<file path="src/rtl/fetch_pkg.sv">
// Shared constants and FSM state encoding for the instruction fetch front end.
package fetch_pkg;

  localparam int unsigned PC_W     = 24;
  localparam int unsigned INSN_W   = 32;
  localparam int unsigned PC_STEP  = 4;
  localparam logic [31:0] NOP_INSN = 32'h0;

  typedef enum logic [1:0] {
    IDLE  = 2'd0,
    REQ   = 2'd1,
    DRAIN = 2'd2
  } fetch_state_t;

endpackage

</file>
<file path="src/rtl/fetch_fifo.sv">
// Prefetch FIFO holding {pc, insn} entries; flush overrides any same-cycle push/pop.
module fetch_fifo #(
  parameter int unsigned DEPTH = 4,
  parameter int unsigned WIDTH = 56
) (
  input  logic                   clk,
  input  logic                   rst_n,
  input  logic                   i_push,
  input  logic [WIDTH-1:0]       i_push_data,
  input  logic                   i_pop,
  input  logic                   i_flush,
  output logic [$clog2(DEPTH):0] o_count,
  output logic [WIDTH-1:0]       o_head
);

  localparam int unsigned AW = $clog2(DEPTH);
  localparam logic [AW:0] FULL_CNT = (AW+1)'(DEPTH);

  logic [WIDTH-1:0] r_mem [DEPTH];
  logic [AW-1:0]    r_wr_ptr;
  logic [AW-1:0]    r_rd_ptr;
  logic [AW:0]      r_count;
  logic             w_do_push;
  logic             w_do_pop;

  // A full FIFO still accepts a push when the head leaves in the same cycle.
  assign w_do_pop  = i_pop && (r_count != '0);
  assign w_do_push = i_push && ((r_count != FULL_CNT) || w_do_pop);

  always_ff @(posedge clk or negedge rst_n) begin
    if (!rst_n) begin
      r_wr_ptr <= '0;
      r_rd_ptr <= '0;
      r_count  <= '0;
    end else if (i_flush) begin
      r_wr_ptr <= '0;
      r_rd_ptr <= '0;
      r_count  <= '0;
    end else begin
      if (w_do_push) r_wr_ptr <= r_wr_ptr + AW'(1);
      if (w_do_pop)  r_rd_ptr <= r_rd_ptr + AW'(1);
      case ({w_do_push, w_do_pop})
        2'b10:   r_count <= r_count + (AW+1)'(1);
        2'b01:   r_count <= r_count - (AW+1)'(1);
        default: r_count <= r_count;
      endcase
    end
  end

  always_ff @(posedge clk) begin
    if (w_do_push && !i_flush) r_mem[r_wr_ptr] <= i_push_data;
  end

  assign o_count = r_count;
  assign o_head  = r_mem[r_rd_ptr];

endmodule

</file>
<file path="src/rtl/fetch_unit.sv">
// Instruction fetch front end: single-outstanding imem requests feeding a prefetch FIFO.
// Define FETCH_STATS_EN to add saturating fetch_count/flush_count outputs.
module fetch_unit #(
  parameter int unsigned     PC_W     = fetch_pkg::PC_W,
  parameter int unsigned     INSN_W   = fetch_pkg::INSN_W,
  parameter int unsigned     DEPTH    = 4,
  parameter logic [PC_W-1:0] RESET_PC = '0
) (
  input  logic              clk,
  input  logic              reset,
  output logic              imem_req,
  output logic [PC_W-1:0]   imem_addr,
  input  logic              imem_ack,
  input  logic [INSN_W-1:0] imem_rdata,
  input  logic              redirect_valid,
  input  logic [PC_W-1:0]   redirect_pc,
  output logic              code_valid,
  output logic [INSN_W-1:0] code,
  output logic [PC_W-1:0]   code_pc,
  input  logic              code_ready
`ifdef FETCH_STATS_EN
  ,
  output logic [31:0]       fetch_count,
  output logic [15:0]       flush_count
`endif
);

  import fetch_pkg::*;

  localparam int unsigned CW = $clog2(DEPTH) + 1;
  localparam logic [CW-1:0] FULL_CNT = CW'(DEPTH);

  fetch_state_t           r_state;
  logic                   r_req;
  logic [PC_W-1:0]        r_pc;
  logic [PC_W-1:0]        r_addr;
  logic [CW-1:0]          w_count;
  logic [PC_W+INSN_W-1:0] w_head;
  logic                   w_push;
  logic                   w_pop;
  logic                   w_credit_after;
  logic [PC_W-1:0]        w_pc_next;

  assign w_push    = (r_state == REQ) && imem_ack && !redirect_valid;
  assign w_pop     = code_valid && code_ready;
  assign w_pc_next = r_pc + PC_W'(PC_STEP);

  // Only evaluated on an accepted REQ ack, so count+1 never exceeds DEPTH.
  assign w_credit_after = (w_count + CW'(1) - CW'(w_pop)) < FULL_CNT;

  fetch_fifo #(
    .DEPTH (DEPTH),
    .WIDTH (PC_W + INSN_W)
  ) u_fifo (
    .clk         (clk),
    .rst_n       (reset),
    .i_push      (w_push),
    .i_push_data ({r_pc, imem_rdata}),
    .i_pop       (w_pop),
    .i_flush     (redirect_valid),
    .o_count     (w_count),
    .o_head      (w_head)
  );

  // r_addr tracks r_pc except in DRAIN, where the outstanding address must not move.
  always_ff @(posedge clk or negedge reset) begin
    if (!reset) begin
      r_state <= IDLE;
      r_req   <= 1'b0;
      r_pc    <= RESET_PC;
      r_addr  <= RESET_PC;
    end else begin
      unique case (r_state)
        IDLE: begin
          if (redirect_valid) begin
            r_pc    <= redirect_pc;
            r_addr  <= redirect_pc;
            r_state <= REQ;
            r_req   <= 1'b1;
          end else if (w_count < FULL_CNT) begin
            r_state <= REQ;
            r_req   <= 1'b1;
          end
        end
        REQ: begin
          if (redirect_valid) begin
            r_pc <= redirect_pc;
            if (imem_ack) r_addr <= redirect_pc;
            else          r_state <= DRAIN;
          end else if (imem_ack) begin
            r_pc   <= w_pc_next;
            r_addr <= w_pc_next;
            if (!w_credit_after) begin
              r_state <= IDLE;
              r_req   <= 1'b0;
            end
          end
        end
        DRAIN: begin
          if (redirect_valid) r_pc <= redirect_pc;
          if (imem_ack) begin
            r_addr  <= redirect_valid ? redirect_pc : r_pc;
            r_state <= REQ;
          end
        end
        default: begin
          r_state <= IDLE;
          r_req   <= 1'b0;
        end
      endcase
    end
  end

  assign imem_req   = r_req;
  assign imem_addr  = r_addr;
  assign code_valid = (w_count != '0);
  assign code       = code_valid ? w_head[INSN_W-1:0] : INSN_W'(NOP_INSN);
  assign code_pc    = code_valid ? w_head[PC_W+INSN_W-1:INSN_W] : '0;

`ifdef FETCH_STATS_EN
  logic        w_ack;
  logic [31:0] r_fetch_count;
  logic [15:0] r_flush_count;

  assign w_ack = r_req && imem_ack;

  always_ff @(posedge clk or negedge reset) begin
    if (!reset) begin
      r_fetch_count <= '0;
      r_flush_count <= '0;
    end else begin
      if (w_ack && (r_fetch_count != '1)) r_fetch_count <= r_fetch_count + 32'd1;
      if (redirect_valid && (r_flush_count != '1)) r_flush_count <= r_flush_count + 16'd1;
    end
  end

  assign fetch_count = r_fetch_count;
  assign flush_count = r_flush_count;
`endif

endmodule

</file>
<file path="config.mk">
export PLATFORM = asap7
export DESIGN_NAME = fetch_unit
export DESIGN_NICKNAME = d
export VERILOG_FILES = /design/src/rtl/fetch_pkg.sv /design/src/rtl/fetch_fifo.sv /design/src/rtl/fetch_unit.sv
export SDC_FILE = /design/constraint.sdc
export NUM_CORES = 1
export LEC_CHECK = 0
export ABC_AREA = 0
export BUFFER_PORTS_ARGS = -buffer_cell BUFx2_ASAP7_75t_R
export CORE_ASPECT_RATIO = 0.7
export CORE_MARGIN = 1
export CORE_UTILIZATION = 62
export CORNER = BC
export CTS_BUF_LIST = BUFx8_ASAP7_75t_R
export CTS_CLUSTER_SIZE = 24
export DETAILED_ROUTE_END_ITERATION = 6
export HOLD_SLACK_MARGIN = 6.0
export PLACE_DENSITY = 0.84
export SYNTH_ARGS = -nofsm -noshare
export SYNTH_HDL_FRONTEND = slang
export SYNTH_HIERARCHICAL = 1
export SYNTH_MINIMUM_KEEP_SIZE = 0
export SYNTH_SLANG_ARGS = --single-unit
</file>
<file path="constraint.sdc">
# times in ps, capacitances in fF
create_clock -name clk -period 370 [get_ports clk]
set_input_delay 37 -clock clk [delete_from_list [all_inputs] [get_ports clk]]
set_output_delay 37 -clock clk [all_outputs]
set_load 0.5 [all_outputs]
</file>
<file path="asap7_excerpts/config.mk">
# From asap7/config.mk (excerpt)
# The design's config.mk overrides what is set with ?=.
export DONT_USE_CELLS          = *x1p*_ASAP7* *xp*_ASAP7*
export DONT_USE_CELLS          += SDF* ICG*
export MIN_ROUTING_LAYER       ?= M2
export MIN_CLK_ROUTING_LAYER   ?= M4
export MAX_ROUTING_LAYER       ?= M7
</file>
<file path="asap7_excerpts/tech.lef">
# From asap7/lef/asap7_tech_1x_201209.lef (excerpt)
LAYER M1
  TYPE ROUTING ;
  DIRECTION VERTICAL ;
  PITCH 0.036 ;
  WIDTH 0.018 ;
END M1
LAYER M2
  TYPE ROUTING ;
  DIRECTION HORIZONTAL ;
  WIDTH 0.018 ;
  PITCH 0.045 0.036 ;
END M2
LAYER M3
  TYPE ROUTING ;
  DIRECTION VERTICAL ;
  PITCH 0.036 ;
  WIDTH 0.018 ;
END M3
LAYER M4
  TYPE ROUTING ;
  DIRECTION HORIZONTAL ;
  PITCH 0.048 ;
  WIDTH 0.024 ;
END M4
LAYER M5
  TYPE ROUTING ;
  DIRECTION VERTICAL ;
  PITCH 0.048 ;
  WIDTH 0.024 ;
END M5
LAYER M6
  TYPE ROUTING ;
  DIRECTION HORIZONTAL ;
  PITCH 0.064 ;
  WIDTH 0.032 ;
END M6
LAYER M7
  TYPE ROUTING ;
  DIRECTION VERTICAL ;
  PITCH 0.064 ;
  WIDTH 0.032 ;
  TYPE ROUTING ;
  DIRECTION VERTICAL ;
END M7
# From asap7/lef/asap7sc7p5t_28_R_1x_220121a.lef (excerpt)
SITE asap7sc7p5t
  CLASS CORE ;
  SIZE 0.054 BY 0.270 ;
END asap7sc7p5t
</file>
<file path="asap7_excerpts/setRC.tcl">
# From asap7/setRC.tcl (excerpt)
# Resistance in kohm and capacitance in fF, per um of wire. Final timing uses extracted values instead.
set_layer_rc -layer M2 -resistance 4.62311E-02 -capacitance 1.84542E-01
set_layer_rc -layer M3 -resistance 3.63251E-02 -capacitance 1.53955E-01
set_layer_rc -layer M4 -resistance 2.03083E-02 -capacitance 1.89434E-01
set_layer_rc -layer M5 -resistance 1.93005E-02 -capacitance 1.71593E-01
set_layer_rc -layer M6 -resistance 1.18619E-02 -capacitance 1.76146E-01
set_layer_rc -layer M7 -resistance 1.25311E-02 -capacitance 1.47030E-01
set_wire_rc -signal -resistance 3.23151E-02 -capacitance 1.73323E-01
set_wire_rc -clock -resistance 5.13971E-02 -capacitance 1.44549E-01
</file>
<file path="asap7_excerpts/cells.lib">
/* Excerpt of the cell library that the flow read, with its values unchanged. It holds, for a
   selection of cell families, the type with the most total area after synthesis of run 1. It also
   covers part of the worst setup path after layout of run 1. Some of that path's arcs have their
   delay table, in full. Further tables are examples, with their first few index points only. Units
   and nominal conditions, the same in each file, are given once. Everything else is left out. */
/* asap7/lib/NLDM/asap7sc7p5t_AO_RVT_FF_nldm_211120.lib.gz */
library (asap7sc7p5t_AO_RVT_FF_nldm_211120) {
  delay_model : table_lookup;
  capacitive_load_unit (1,ff);
  leakage_power_unit : "1pW";
  time_unit : "1ps";
  voltage_unit : "1V";
  nom_temperature : 0;
  nom_voltage : 0.77;
  operating_conditions (PVT_0P77V_0C) {
    process : 1;
    temperature : 0;
    voltage : 0.77;
  }
  power_lut_template (power_template_7x7_x1) {
    variable_1 : input_transition_time;
    variable_2 : total_output_net_capacitance;
  }
  cell (AO21x1_ASAP7_75t_R) {
    area : 0.08748;
    leakage_power () {
      value : 82.0151;
    }
    pin (Y) {
      direction : output;
      function : "(A1 * A2) + (B)";
      max_capacitance : 46.08;
      internal_power () {
        related_pin : "B";
        when : "(!A1 * !A2)";
        rise_power (power_template_7x7_x1) {
          index_1 ("5, 10, 20");
          index_2 ("0.72, 1.44, 2.88");
          values ( \
            "0.124563, 0.130423, 0.135505", \
            "0.118582, 0.123404, 0.128664", \
            "0.11508, 0.119451, 0.125006" \
          );
        }
      }
    }
    pin (A1) {
      direction : input;
      capacitance : 0.620008;
    }
    pin (A2) {
      direction : input;
      capacitance : 0.634173;
    }
    pin (B) {
      direction : input;
      capacitance : 0.634463;
    }
  }
}
/* asap7/lib/NLDM/asap7sc7p5t_INVBUF_RVT_FF_nldm_220122.lib.gz */
library (asap7sc7p5t_INVBUF_RVT_FF_nldm_211120) {
  lu_table_template (delay_template_7x7_x1) {
    variable_1 : input_net_transition;
    variable_2 : total_output_net_capacitance;
  }
  cell (BUFx6f_ASAP7_75t_R) {
    area : 0.1458;
    pin (Y) {
      direction : output;
      function : "A";
      max_capacitance : 184.32;
      timing () {
        related_pin : "A";
        timing_sense : positive_unate;
        timing_type : combinational;
        cell_fall (delay_template_7x7_x1) {
          index_1 ("5, 10, 20, 40, 80, 160, 320");
          index_2 ("2.88, 5.76, 11.52, 23.04, 46.08, 92.16, 184.32");
          values ( \
            "11.6621, 13.293, 16.0337, 20.8956, 30.1405, 48.369, 84.7359", \
            "13.3651, 14.9841, 17.745, 22.5971, 31.841, 50.0699, 86.4332", \
            "16.4406, 18.0847, 20.795, 25.6444, 34.9128, 53.1437, 89.5148", \
            "20.8547, 22.59, 25.426, 30.38, 39.6808, 57.9089, 94.2168", \
            "27.0463, 28.9333, 31.9833, 37.1106, 46.4456, 64.7215, 101.006", \
            "35.7222, 37.8226, 41.1084, 46.4533, 55.8543, 74.0139, 110.301", \
            "48.2373, 50.5824, 54.2681, 60.1279, 69.7688, 87.9994, 124.265" \
          );
        }
      }
    }
    pin (A) {
      direction : input;
      capacitance : 1.33316;
    }
  }
}
/* asap7/lib/NLDM/asap7sc7p5t_OA_RVT_FF_nldm_211120.lib.gz */
library (asap7sc7p5t_OA_RVT_FF_nldm_211120) {
  cell (OA21x2_ASAP7_75t_R) {
    area : 0.10206;
    leakage_power () {
      value : 118.393;
    }
    pin (Y) {
      direction : output;
      function : "(A1 * B) + (A2 * B)";
      max_capacitance : 92.16;
    }
    pin (A1) {
      direction : input;
      capacitance : 0.618357;
    }
    pin (A2) {
      direction : input;
      capacitance : 0.64849;
    }
    pin (B) {
      direction : input;
      capacitance : 0.636321;
    }
  }
}
/* asap7/lib/NLDM/asap7sc7p5t_SIMPLE_RVT_FF_nldm_211120.lib.gz */
library (asap7sc7p5t_SIMPLE_RVT_FF_nldm_250407) {
  lu_table_template (delay_template_7x7) {
    variable_1 : input_net_transition;
    variable_2 : total_output_net_capacitance;
  }
  cell (AND2x2_ASAP7_75t_R) {
    area : 0.08748;
    pin (Y) {
      direction : output;
      function : "(A * B)";
      max_capacitance : 92.16;
      timing () {
        related_pin : "A";
        timing_sense : positive_unate;
        timing_type : combinational;
        cell_rise (delay_template_7x7) {
          index_1 ("5, 10, 20, 40, 80, 160, 320");
          index_2 ("1.44, 2.88, 5.76, 11.52, 23.04, 46.08, 92.16");
          values ( \
            "14.6598, 17.17, 21.5001, 29.4075, 44.7369, 75.1888, 135.979", \
            "15.6383, 18.1461, 22.4705, 30.3905, 45.7243, 76.1816, 136.974", \
            "17.3846, 19.9057, 24.2429, 32.1739, 47.51, 77.9639, 138.773", \
            "19.8962, 22.4671, 26.8813, 34.9042, 50.2666, 80.7151, 141.524", \
            "23.2849, 25.939, 30.4172, 38.4643, 53.8928, 84.4278, 145.21", \
            "27.1954, 30.0272, 34.6335, 42.7842, 58.2199, 88.7112, 149.591", \
            "30.6448, 33.8535, 38.8418, 47.1981, 62.8445, 93.355, 154.276" \
          );
        }
      }
    }
    pin (A) {
      direction : input;
      capacitance : 0.565527;
    }
    pin (B) {
      direction : input;
      capacitance : 0.577011;
    }
  }
  cell (NAND2x1_ASAP7_75t_R) {
    area : 0.08748;
    cell_leakage_power : 73.0228;
    leakage_power () {
      value : 73.0228;
    }
    pin (Y) {
      direction : output;
      function : "(!A) + (!B)";
      max_capacitance : 46.08;
    }
    pin (A) {
      direction : input;
      capacitance : 1.07898;
    }
    pin (B) {
      direction : input;
      capacitance : 1.08055;
    }
  }
}
/* asap7/lib/NLDM/asap7sc7p5t_SEQ_RVT_FF_nldm_220123.lib */
library (asap7sc7p5t_SEQ_RVT_FF_nldm_220123) {
  lu_table_template (delay_template_7x7) {
    variable_1 : input_net_transition;
    variable_2 : total_output_net_capacitance;
  }
  power_lut_template (passive_power_template_7x1) {
    variable_1 : input_transition_time;
  }
  cell (DFFASRHQNx1_ASAP7_75t_R) {
    area : 0.37908;
    pin (QN) {
      direction : output;
      function : "IQN";
      max_capacitance : 46.08;
      timing () {
        related_pin : "CLK";
        timing_sense : non_unate;
        timing_type : rising_edge;
        cell_fall (delay_template_7x7) {
          index_1 ("5, 10, 20, 40, 80, 160, 320");
          index_2 ("0.72, 1.44, 2.88, 5.76, 11.52, 23.04, 46.08");
          values ( \
            "36.5224, 40.4407, 46.7566, 56.3899, 71.9257, 99.6584, 153.253", \
            "38.0546, 41.9779, 48.2945, 57.9249, 73.4601, 101.169, 154.744", \
            "40.8568, 44.7739, 51.0991, 60.73, 76.2625, 103.966, 157.508", \
            "45.0069, 48.9207, 55.2367, 64.8754, 80.4174, 108.155, 161.747", \
            "50.5199, 54.4289, 60.7485, 70.3828, 85.9414, 113.695, 167.257", \
            "57.7569, 61.6462, 67.9493, 77.5765, 93.1119, 120.851, 174.49", \
            "66.8251, 70.6945, 76.9778, 86.5942, 102.135, 129.85, 183.41" \
          );
        }
      }
    }
    pin (CLK) {
      direction : input;
      capacitance : 0.503152;
    }
    pin (D) {
      direction : input;
      capacitance : 0.623429;
    }
    pin (RESETN) {
      direction : input;
      capacitance : 0.802909;
    }
    pin (SETN) {
      direction : input;
      capacitance : 1.16446;
    }
    ff (IQN,IQNN) {
      clear : "!SETN";
      clocked_on : "CLK";
      next_state : "!D";
      preset : "!RESETN";
    }
  }
  cell (DFFHQNx1_ASAP7_75t_R) {
    area : 0.2916;
    leakage_power () {
      value : 150.698;
    }
    pin (QN) {
      direction : output;
      function : "IQN";
      max_capacitance : 46.08;
    }
    pin (CLK) {
      direction : input;
      capacitance : 0.52201;
      internal_power () {
        when : "(!D * !QN)";
        fall_power (passive_power_template_7x1) {
          index_1 ("5, 10, 20");
          values ( \
            "0.729938, 0.724046, 0.718802" \
          );
        }
      }
    }
    pin (D) {
      direction : input;
      capacitance : 0.62135;
    }
    ff (IQN,IQNN) {
      clocked_on : "CLK";
      next_state : "!D";
    }
  }
}
</file>
## The excerpt's cells in the synthesized netlist of run 1

Cells by type:

| cell | count | area (um^2) |
|---|---|---|
| DFFHQNx1 | 224 | 65.318 |
| DFFASRHQNx1 | 58 | 21.987 |
| AO21x1 | 200 | 17.496 |
| OA21x2 | 135 | 13.778 |
| NAND2x1 | 147 | 12.860 |
| AND2x2 | 86 | 7.523 |
| BUFx6f | 22 | 3.208 |
| types not in the excerpt (39) | 982 | 86.605 |
| all cells | 1854 | 228.775 |

## Worst setup path after layout of run 1, arc by arc

Extracted parasitics: loads include the wires, and delays are computed at the effective capacitance, not at the whole load.

| launch | value |
|---|---|
| path type | register to output |
| clock arrival at the launching flip-flop | 65.5 ps |

Arc by arc:

| cell | arc | transitions | input wire delay (ps) | input transition (ps) | load capacitance (fF) | cell delay (ps) | arrival at the output (ps) |
|---|---|---|---|---|---|---|---|
| DFFASRHQNx1 | CLK->QN | rise->fall | 0.0 | 12.1 | 12.37 | 75.0 | 140.5 |
| BUFx6f | A->Y | fall->fall | 2.7 | 75.4 | 59.91 | 33.9 | 177.0 |
| NAND2x1 | A->Y | fall->rise | 36.6 | 123.2 | 0.73 | 27.7 | 241.3 |
| OA21x2 | B->Y | rise->rise | 0.1 | 27.8 | 0.72 | 18.7 | 260.1 |
| AO21x1 | A2->Y | rise->rise | 0.1 | 9.6 | 0.89 | 14.2 | 274.3 |
| AND2x2 | A->Y | rise->rise | 0.1 | 9.4 | 0.75 | 14.3 | 288.7 |
| BUFx2 | A->Y | rise->rise | 0.1 | 9.3 | 0.63 | 12.9 | 301.7 |

| end of the path | value |
|---|---|
| data arrival time | 301.7 ps |
| required time | 333.0 ps |
| setup slack | 31.3 ps |

==> results.py, run 1 <==
metrics = {
    "status": {
        "status": "complete, no violations",
    },
    "detailed_routing": {
        "remaining_drc_errors": 0,
        "ant_nets": 0,
        "viasPerCell": 8.01,
        "first_pass_iters": 4,
        "routed_wl_um": 5060,
        "vias": 17619,
        "drtIter0Drc": 431,
        "wl_per_cell_um": 2.30,
    },
    "layout": {
        "syn_to_final_growth_pct": 9.11,
        "multi_input_area_um2": 117,
        "drive_above_1_share_pct": 34.6,
        "nFillCells": 1802,
        "design_area_um2": 250,
        "diodes": 0,
        "final-seq-area_um2": 87.3,
        "fin_nets": 2126,
    },
    "place": {
        "dpl_cell_area_um2": 235,
        "gp_congestion": 0.576,
        "dp_slack_ps": 54.2,
        "dp_hpwl_um": 3060,
        "port-buffer-count": 142,
    },
    "floorplan": {
        "core_area_um2": 365,
        "rows": 59,
        "die-area_um2": 451,
        "start_util_pct": 62.7,
        "die_y_um": 18.1,
        "die_w_um": 25.0,
        "ioPinCount": 143,
    },
    "yosys": {
        "netlist_top_cells_area": "DFFHQNx1 (29%), DFFASRHQNx1 (9.6%), AO21x1 (7.6%), OA21x2 (6.0%), NAND2x1 (5.6%)",
        "synth.distinct_cells": 46,
        "ys_warn_count": 33,
        "seq_area_frac_synth_pct": 38.2,
        "synth_top_area_share_pct": 28.6,
        "ys.flop_type": "DFFHQNx1",
        "yosysTopAreaCell": "DFFHQNx1",
        "synth_commonest_cells": "INVx1 (242), DFFHQNx1 (224), AO21x1 (200)",
        "yosysMostFrequentCell": "INVx1",
        "postSynthCellCount": 1854,
        "ys_async_sr_fraction_pct": 20.6,
        "synth.cell_area_um2": 229,
        "avgSynthCellArea_um2": 0.123,
        "ys_ff_latch": 282,
    },
    "run": {
        "maxCapViolCount": 0,
    },
    "setup_path": {
        "startpoint": "u_fifo/r_rd_ptr[0]$_DFFE_PN0P_",
        "arrival_ps": 302,
        "cp_max_fo": 62,
        "r2r_start": "u_fifo/o_count[0]$_DFFE_PN0P_",
        "rr_worst_depth": 7,
        "crit_type": "register to output port",
        "worstSetupStartpointType": "register",
        "required_ps": 333,
        "endpoint_kind": "output port",
    },
    "power_and_ir_drop": {
        "power.density_nw_per_um2": 16300,
        "irDropWorstVdd_mv": 6.28,
        "leakage_nw": 148,
    },
    "grt": {
        "grt_max_degree": 97,
        "grt_overflow_total": 0,
        "grt_pass1_wl_um": 7870,
        "first_global_vias": 15901,
        "grt_usage_pct": 13.2,
    },
    "clock_network": {
        "post-cts-setup-buffers": 0,
        "cts_tree": "built",
        "cts.sinks": 282,
        "cts_buffers": 30,
        "cts_buffer_depth": 3,
        "path_clk_slew_ps": 12,
        "htree_num_levels": 1,
        "clk_latency_ps": 67,
        "ctsResizeCount": 0,
        "root_buffer": "BUFx8",
        "cts_hold_buf": 106,
    },
    "timing": {
        "worst_slack_ps": 31.3,
        "finalHoldViolCount": 0,
        "tns_ps": 0,
        "final-setup-viol-count": 0,
        "fin_crit_sh_pct": 91.5,
        "finalCriticalPeriod_ps": 339,
        "final.setup_skew_ps": 5.49,
        "tightestPinTransition_ps": 226,
        "rsz0062_at_grt": "no",
        "slew_headroom_pct": 29.4,
        "fmax_ghz": 2.95,
        "slew_viol_final": 0,
    },
    "hold_path": {
        "hp-class": "input pin to async pin",
    },
}
[layout make-up]
type                            count  area share, %
Clock buffer                       35           2.45
Clock inverter                     14          0.298
Inverter                          243           4.27
Multi-Input combinational cell   1166           46.8
Sequential cell                   282           35.0
Tap cell                          118           1.38
Tie cell                           58           1.02
Timing Repair Buffer              284           8.80
[per-layer routing]
layer | up-vias | wire [um] | GRT usage (%)
M4 | 191 | 755 | 2.65
M2 | 9320 | 1790 | 33.3
M6 | 0 | 0 | 0
M5 | 0 | 174 | 2.97
M1 | 6613 | - | -
M7 | - | 0 | 0
M3 | 1495 | 2330 | 25.7
[power breakdown]
group,internal (mW),switching (mW),leakage [nW]
clock network,0.437,0.407,5.70
logic,0.744,0.604,101
registers,1.63,0.245,40.6
total,2.81,1.26,148
[flip-flops by register name, summed over array words and instances (netlist names)]
signal	flops
u_fifo/r_rd_ptr	2
r_state	2
imem_addr	24
u_fifo/r_mem	224
u_fifo/r_wr_ptr	2
imem_req	1
u_fifo/o_count	3
r_pc	24
[logic make-up after synthesis]
logic type	after synthesis	synth area share [%]
buffers and inverters	404	10.7
xor gates and xnor gates	7	0.491
adders and majority gates	1	0.0574
and+or+nand+nor	516	20.4
other	2	0.0382
DFF	282	38.2
AOI/OAI and AO/OA	642	30.1
[placed cells by master, fill, tap and decap left out, types with 8 or more instances in the layout]
cell type    count
AND3x1          73
AO32x1          11
TIEHIx1         58
AO22x1          38
AO21x2          59
NOR2x1          77
BUFx3           22
OA211x2         75
NAND2x1        147
INVx1          252
BUFx6f           8
OR3x1           76
OA21x2         135
BUFx2          253
AOI21x1         68
AOI22x1         13
OR4x1           18
AND2x2          86
BUFx8           35
DFFASRHQNx1     58
AND4x1           9
OAI21x1         15
AO21x1         200
DFFHQNx1       224
[through the flow]
stage	std cells	util, %	power (mW)	hold slack [ps]
final	2200	68.4	4.07	5.17
after global placement	2040	64.3	3.19	38.3
after global routing	2200	68.4	4.18	6.19
after CTS	2195	68.3	4.05	6.06
after floorplan	1910	-	3.03	20.1
after detailed placement	2040	64.3	3.21	38.5
[path summary, 6_finish.rpt]
kind	endpoint	slack, ps
worst max-delay path	code[29]	31
worst min-delay path	imem_addr[4]$_DFFE_PN0P_	5
worst max register to register	u_fifo/r_mem[0][43]$_DFFE_PP_	48
worst min register to register	imem_addr[14]$_DFFE_PN0P_	39
max in group asynchronous	r_pc[22]$_DFFE_PN0P_	310
min in group clk	u_fifo/r_mem[1][1]$_DFFE_PP_	8
[critical path, cell delays in order (launching register included)]
cell and delay [ps]:
DFFASRHQNx1 75, BUFx6f 34, NAND2x1 28, OA21x2 19, AO21x1 14, AND2x2 14
BUFx2 13
Note: power is estimated with default switching activity, not from simulation.
==> run 2, diff against run 1 <==
Settings changed: BUFFER_PORTS_ARGS -buffer_cell BUFx2_ASAP7_75t_R to default, CORE_UTILIZATION 62 to 65, DONT_BUFFER_PORTS from default to 1.
==> run 2 against run 1 <==
- power barely moved
- sequential power about the same
- routed wire length grew 0.75%
- combinational power is essentially flat
- first-iteration DRC count grew 2.8%
- worst setup slack lost 5.2 ps
- sequential cell count stayed put
- final cell count down 3.1%
- via count shrank 1.6%
- die area decreased by 4.2%
- critical endpoint is now code[24]
==> results.py, run 2 (synthesis results as in run 1) <==
metrics = {
    "status": {
        "status": "complete, no violations",
    },
    "floorplan": {
        "ioPinCount": 143,
        "die-area_um2": 432,
        "start_util_pct": 66.5,
        "die_y_um": 17.7,
        "die_w_um": 24.4,
        "core_area_um2": 344,
        "rows": 57,
    },
    "clock_network": {
        "root_buffer": "BUFx8",
        "path_clk_slew_ps": 14,
        "htree_num_levels": 1,
        "cts_tree": "built",
        "cts_buffer_depth": 3,
        "cts.sinks": 282,
        "post-cts-setup-buffers": 0,
        "clk_latency_ps": 66,
        "cts_buffers": 30,
    },
    "layout": {
        "drive_above_1_share_pct": 32.4,
        "fin_nets": 2056,
        "final_cell_mix": "INVx1 (255), DFFHQNx1 (224), AO21x1 (200), BUFx2 (186), NAND2x1 (147)",
        "final-seq-area_um2": 87.3,
        "largest_reg_flops": 224,
        "nFillCells": 1708,
        "final_common_cell": "INVx1",
        "final_core_util_pct": 71.0,
        "syn_to_final_growth_pct": 6.81,
        "multi_input_area_um2": 117,
        "largest_register": "u_fifo/r_mem",
        "diodes": 0,
    },
    "timing": {
        "finalHoldViolCount": 0,
        "finalCriticalPeriod_ps": 344,
        "fmax_ghz": 2.91,
        "fin_crit_sh_pct": 93.0,
        "rsz0062_at_grt": "no",
        "tightestPinTransition_ps": 244,
        "final-setup-viol-count": 0,
        "final.setup_skew_ps": 5.33,
        "slew_viol_final": 0,
        "tns_ps": 0,
        "slew_headroom_pct": 23.8,
    },
    "detailed_routing": {
        "first_pass_iters": 4,
        "viasPerCell": 8.13,
        "wl_m4_um": 793,
        "wl_per_cell_um": 2.39,
        "drt-m2-wl_um": 1760,
        "routed_wl_um": 5090,
        "drtIter0Drc": 443,
        "dr_wl_m3_um": 2370,
        "remaining_drc_errors": 0,
        "vias": 17331,
        "ant_nets": 0,
    },
    "run": {
        "maxCapViolCount": 0,
    },
    "place": {
        "port-buffer-count": 0,
        "dp_hpwl_um": 3050,
        "gp_congestion": 0.620,
    },
    "power_and_ir_drop": {
        "power_frac_clock_pct": 21.1,
        "seqPwrFrac_pct": 46.0,
        "irDropWorstVdd_mv": 4.40,
        "swShare_pct": 31.1,
        "power.density_nw_per_um2": 16600,
        "leakage_nw": 143,
        "combPwrFrac_pct": 32.9,
        "p_int_mw": 2.80,
        "p_sw_mw": 1.26,
    },
    "grt": {
        "grt_pass1_wl_um": 7940,
        "first_global_vias": 15544,
        "grt_usage_pct": 13.9,
        "grt_overflow_total": 0,
        "grt_max_degree": 84,
    },
    "setup_path": {
        "endpoint_kind": "output port",
        "rrSetupSlack_ps": 54,
        "rr_worst_depth": 9,
        "required_ps": 333,
        "arrival_ps": 307,
        "crit_type": "register to output port",
        "cp_max_fo": 83,
        "r2r_start": "u_fifo/o_count[0]$_DFFE_PN0P_",
        "worstSetupStartpointType": "register",
        "r2r_end": "u_fifo/r_mem[0][26]$_DFFE_PP_",
    },
    "hold_path": {
        "hp-class": "input pin to async pin",
    },
}
[run 2: cell count changes in the layout (fill, tap and decap cells not counted), sizes merged]
cell / change
BUF: -70
INV: +6
[run 2: repair_timing]
action                    4_1_cts  5_1_grt
hold buffers                  185        1
hold endpoints to repair      239        1
gates resized for setup         0        0
[run 2: worst max-delay path, cell delays in order, from the launching register on]
cell,delay [ps]
DFFASRHQNx1,55
BUFx6f,28
NAND2x1,38
OA211x2,25
AO21x1,13
AND2x2,14
[run 2: power groups by stage]
stage,Sequential [mW],Combinational (mW),Clock [mW]
5_1_grt,1.89,1.39,0.894
3_5_place_dp,1.90,1.22,0
4_1_cts,1.87,1.32,0.858
3_3_place_gp,1.90,1.21,0
2_1_floorplan,1.85,1.18,0
6_report,1.87,1.34,0.856
[run 2: layout make-up]
type | instances | area share, %
multi-input cells | 1166 | 47.8
flip-flops and latches | 282 | 35.7
repair buffers | 214 | 6.77
inverters | 243 | 4.36
clock buffers | 35 | 2.51
well taps | 114 | 1.36
tie cells | 58 | 1.04
clock inverters | 20 | 0.424
[run 2: how the worst max path moves through the flow]
stage / from / endpoint / cells past startpoint / slack (ps)
6_report: u_fifo/r_rd_ptr[0]$_DFFE_PN0P_ / code[24] / 5 / 26
5_1_grt: u_fifo/r_rd_ptr[0]$_DFFE_PN0P_ / code[24] / 5 / 31
4_1_cts: u_fifo/r_rd_ptr[1]$_DFFE_PN0P_ / code_pc[17] / 4 / 64
3_5_place_dp: u_fifo/o_count[0]$_DFFE_PN0P_ / u_fifo/r_mem[1][51]$_DFFE_PP_ / 8 / 74
3_3_place_gp: u_fifo/o_count[0]$_DFFE_PN0P_ / u_fifo/r_mem[1][16]$_DFFE_PP_ / 8 / 77
2_1_floorplan: u_fifo/o_count[1]$_DFFE_PN0P_ / u_fifo/r_mem[0][52]$_DFFE_PP_ / 13 / 90
[run 2: metrics by stage]
stage                     setup WS (ps)  cell area (um2)  instances  power (mW)  hold WS, ps
after global placement             77.5              224       1891        3.10         21.4
after floorplan                    90.4              231       1910        3.03         20.1
after global routing               30.6              244       2132        4.18         6.21
final                              26.0              244       2132        4.07         7.49
after detailed placement           74.1              224       1891        3.13         21.3
after CTS                          64.1              244       2131        4.05         6.04
[run 2: metal layers]
layer / vias up / global-route usage, % / share of wire [%]
M7: - / 0 / 0
M6: 0 / 0 / 0
M5: 0 / 2.67 / 3.4
M4: 188 / 3.79 / 16
M3: 1517 / 27.1 / 47
M2: 9147 / 34.4 / 34
M1: 6479 / - / -
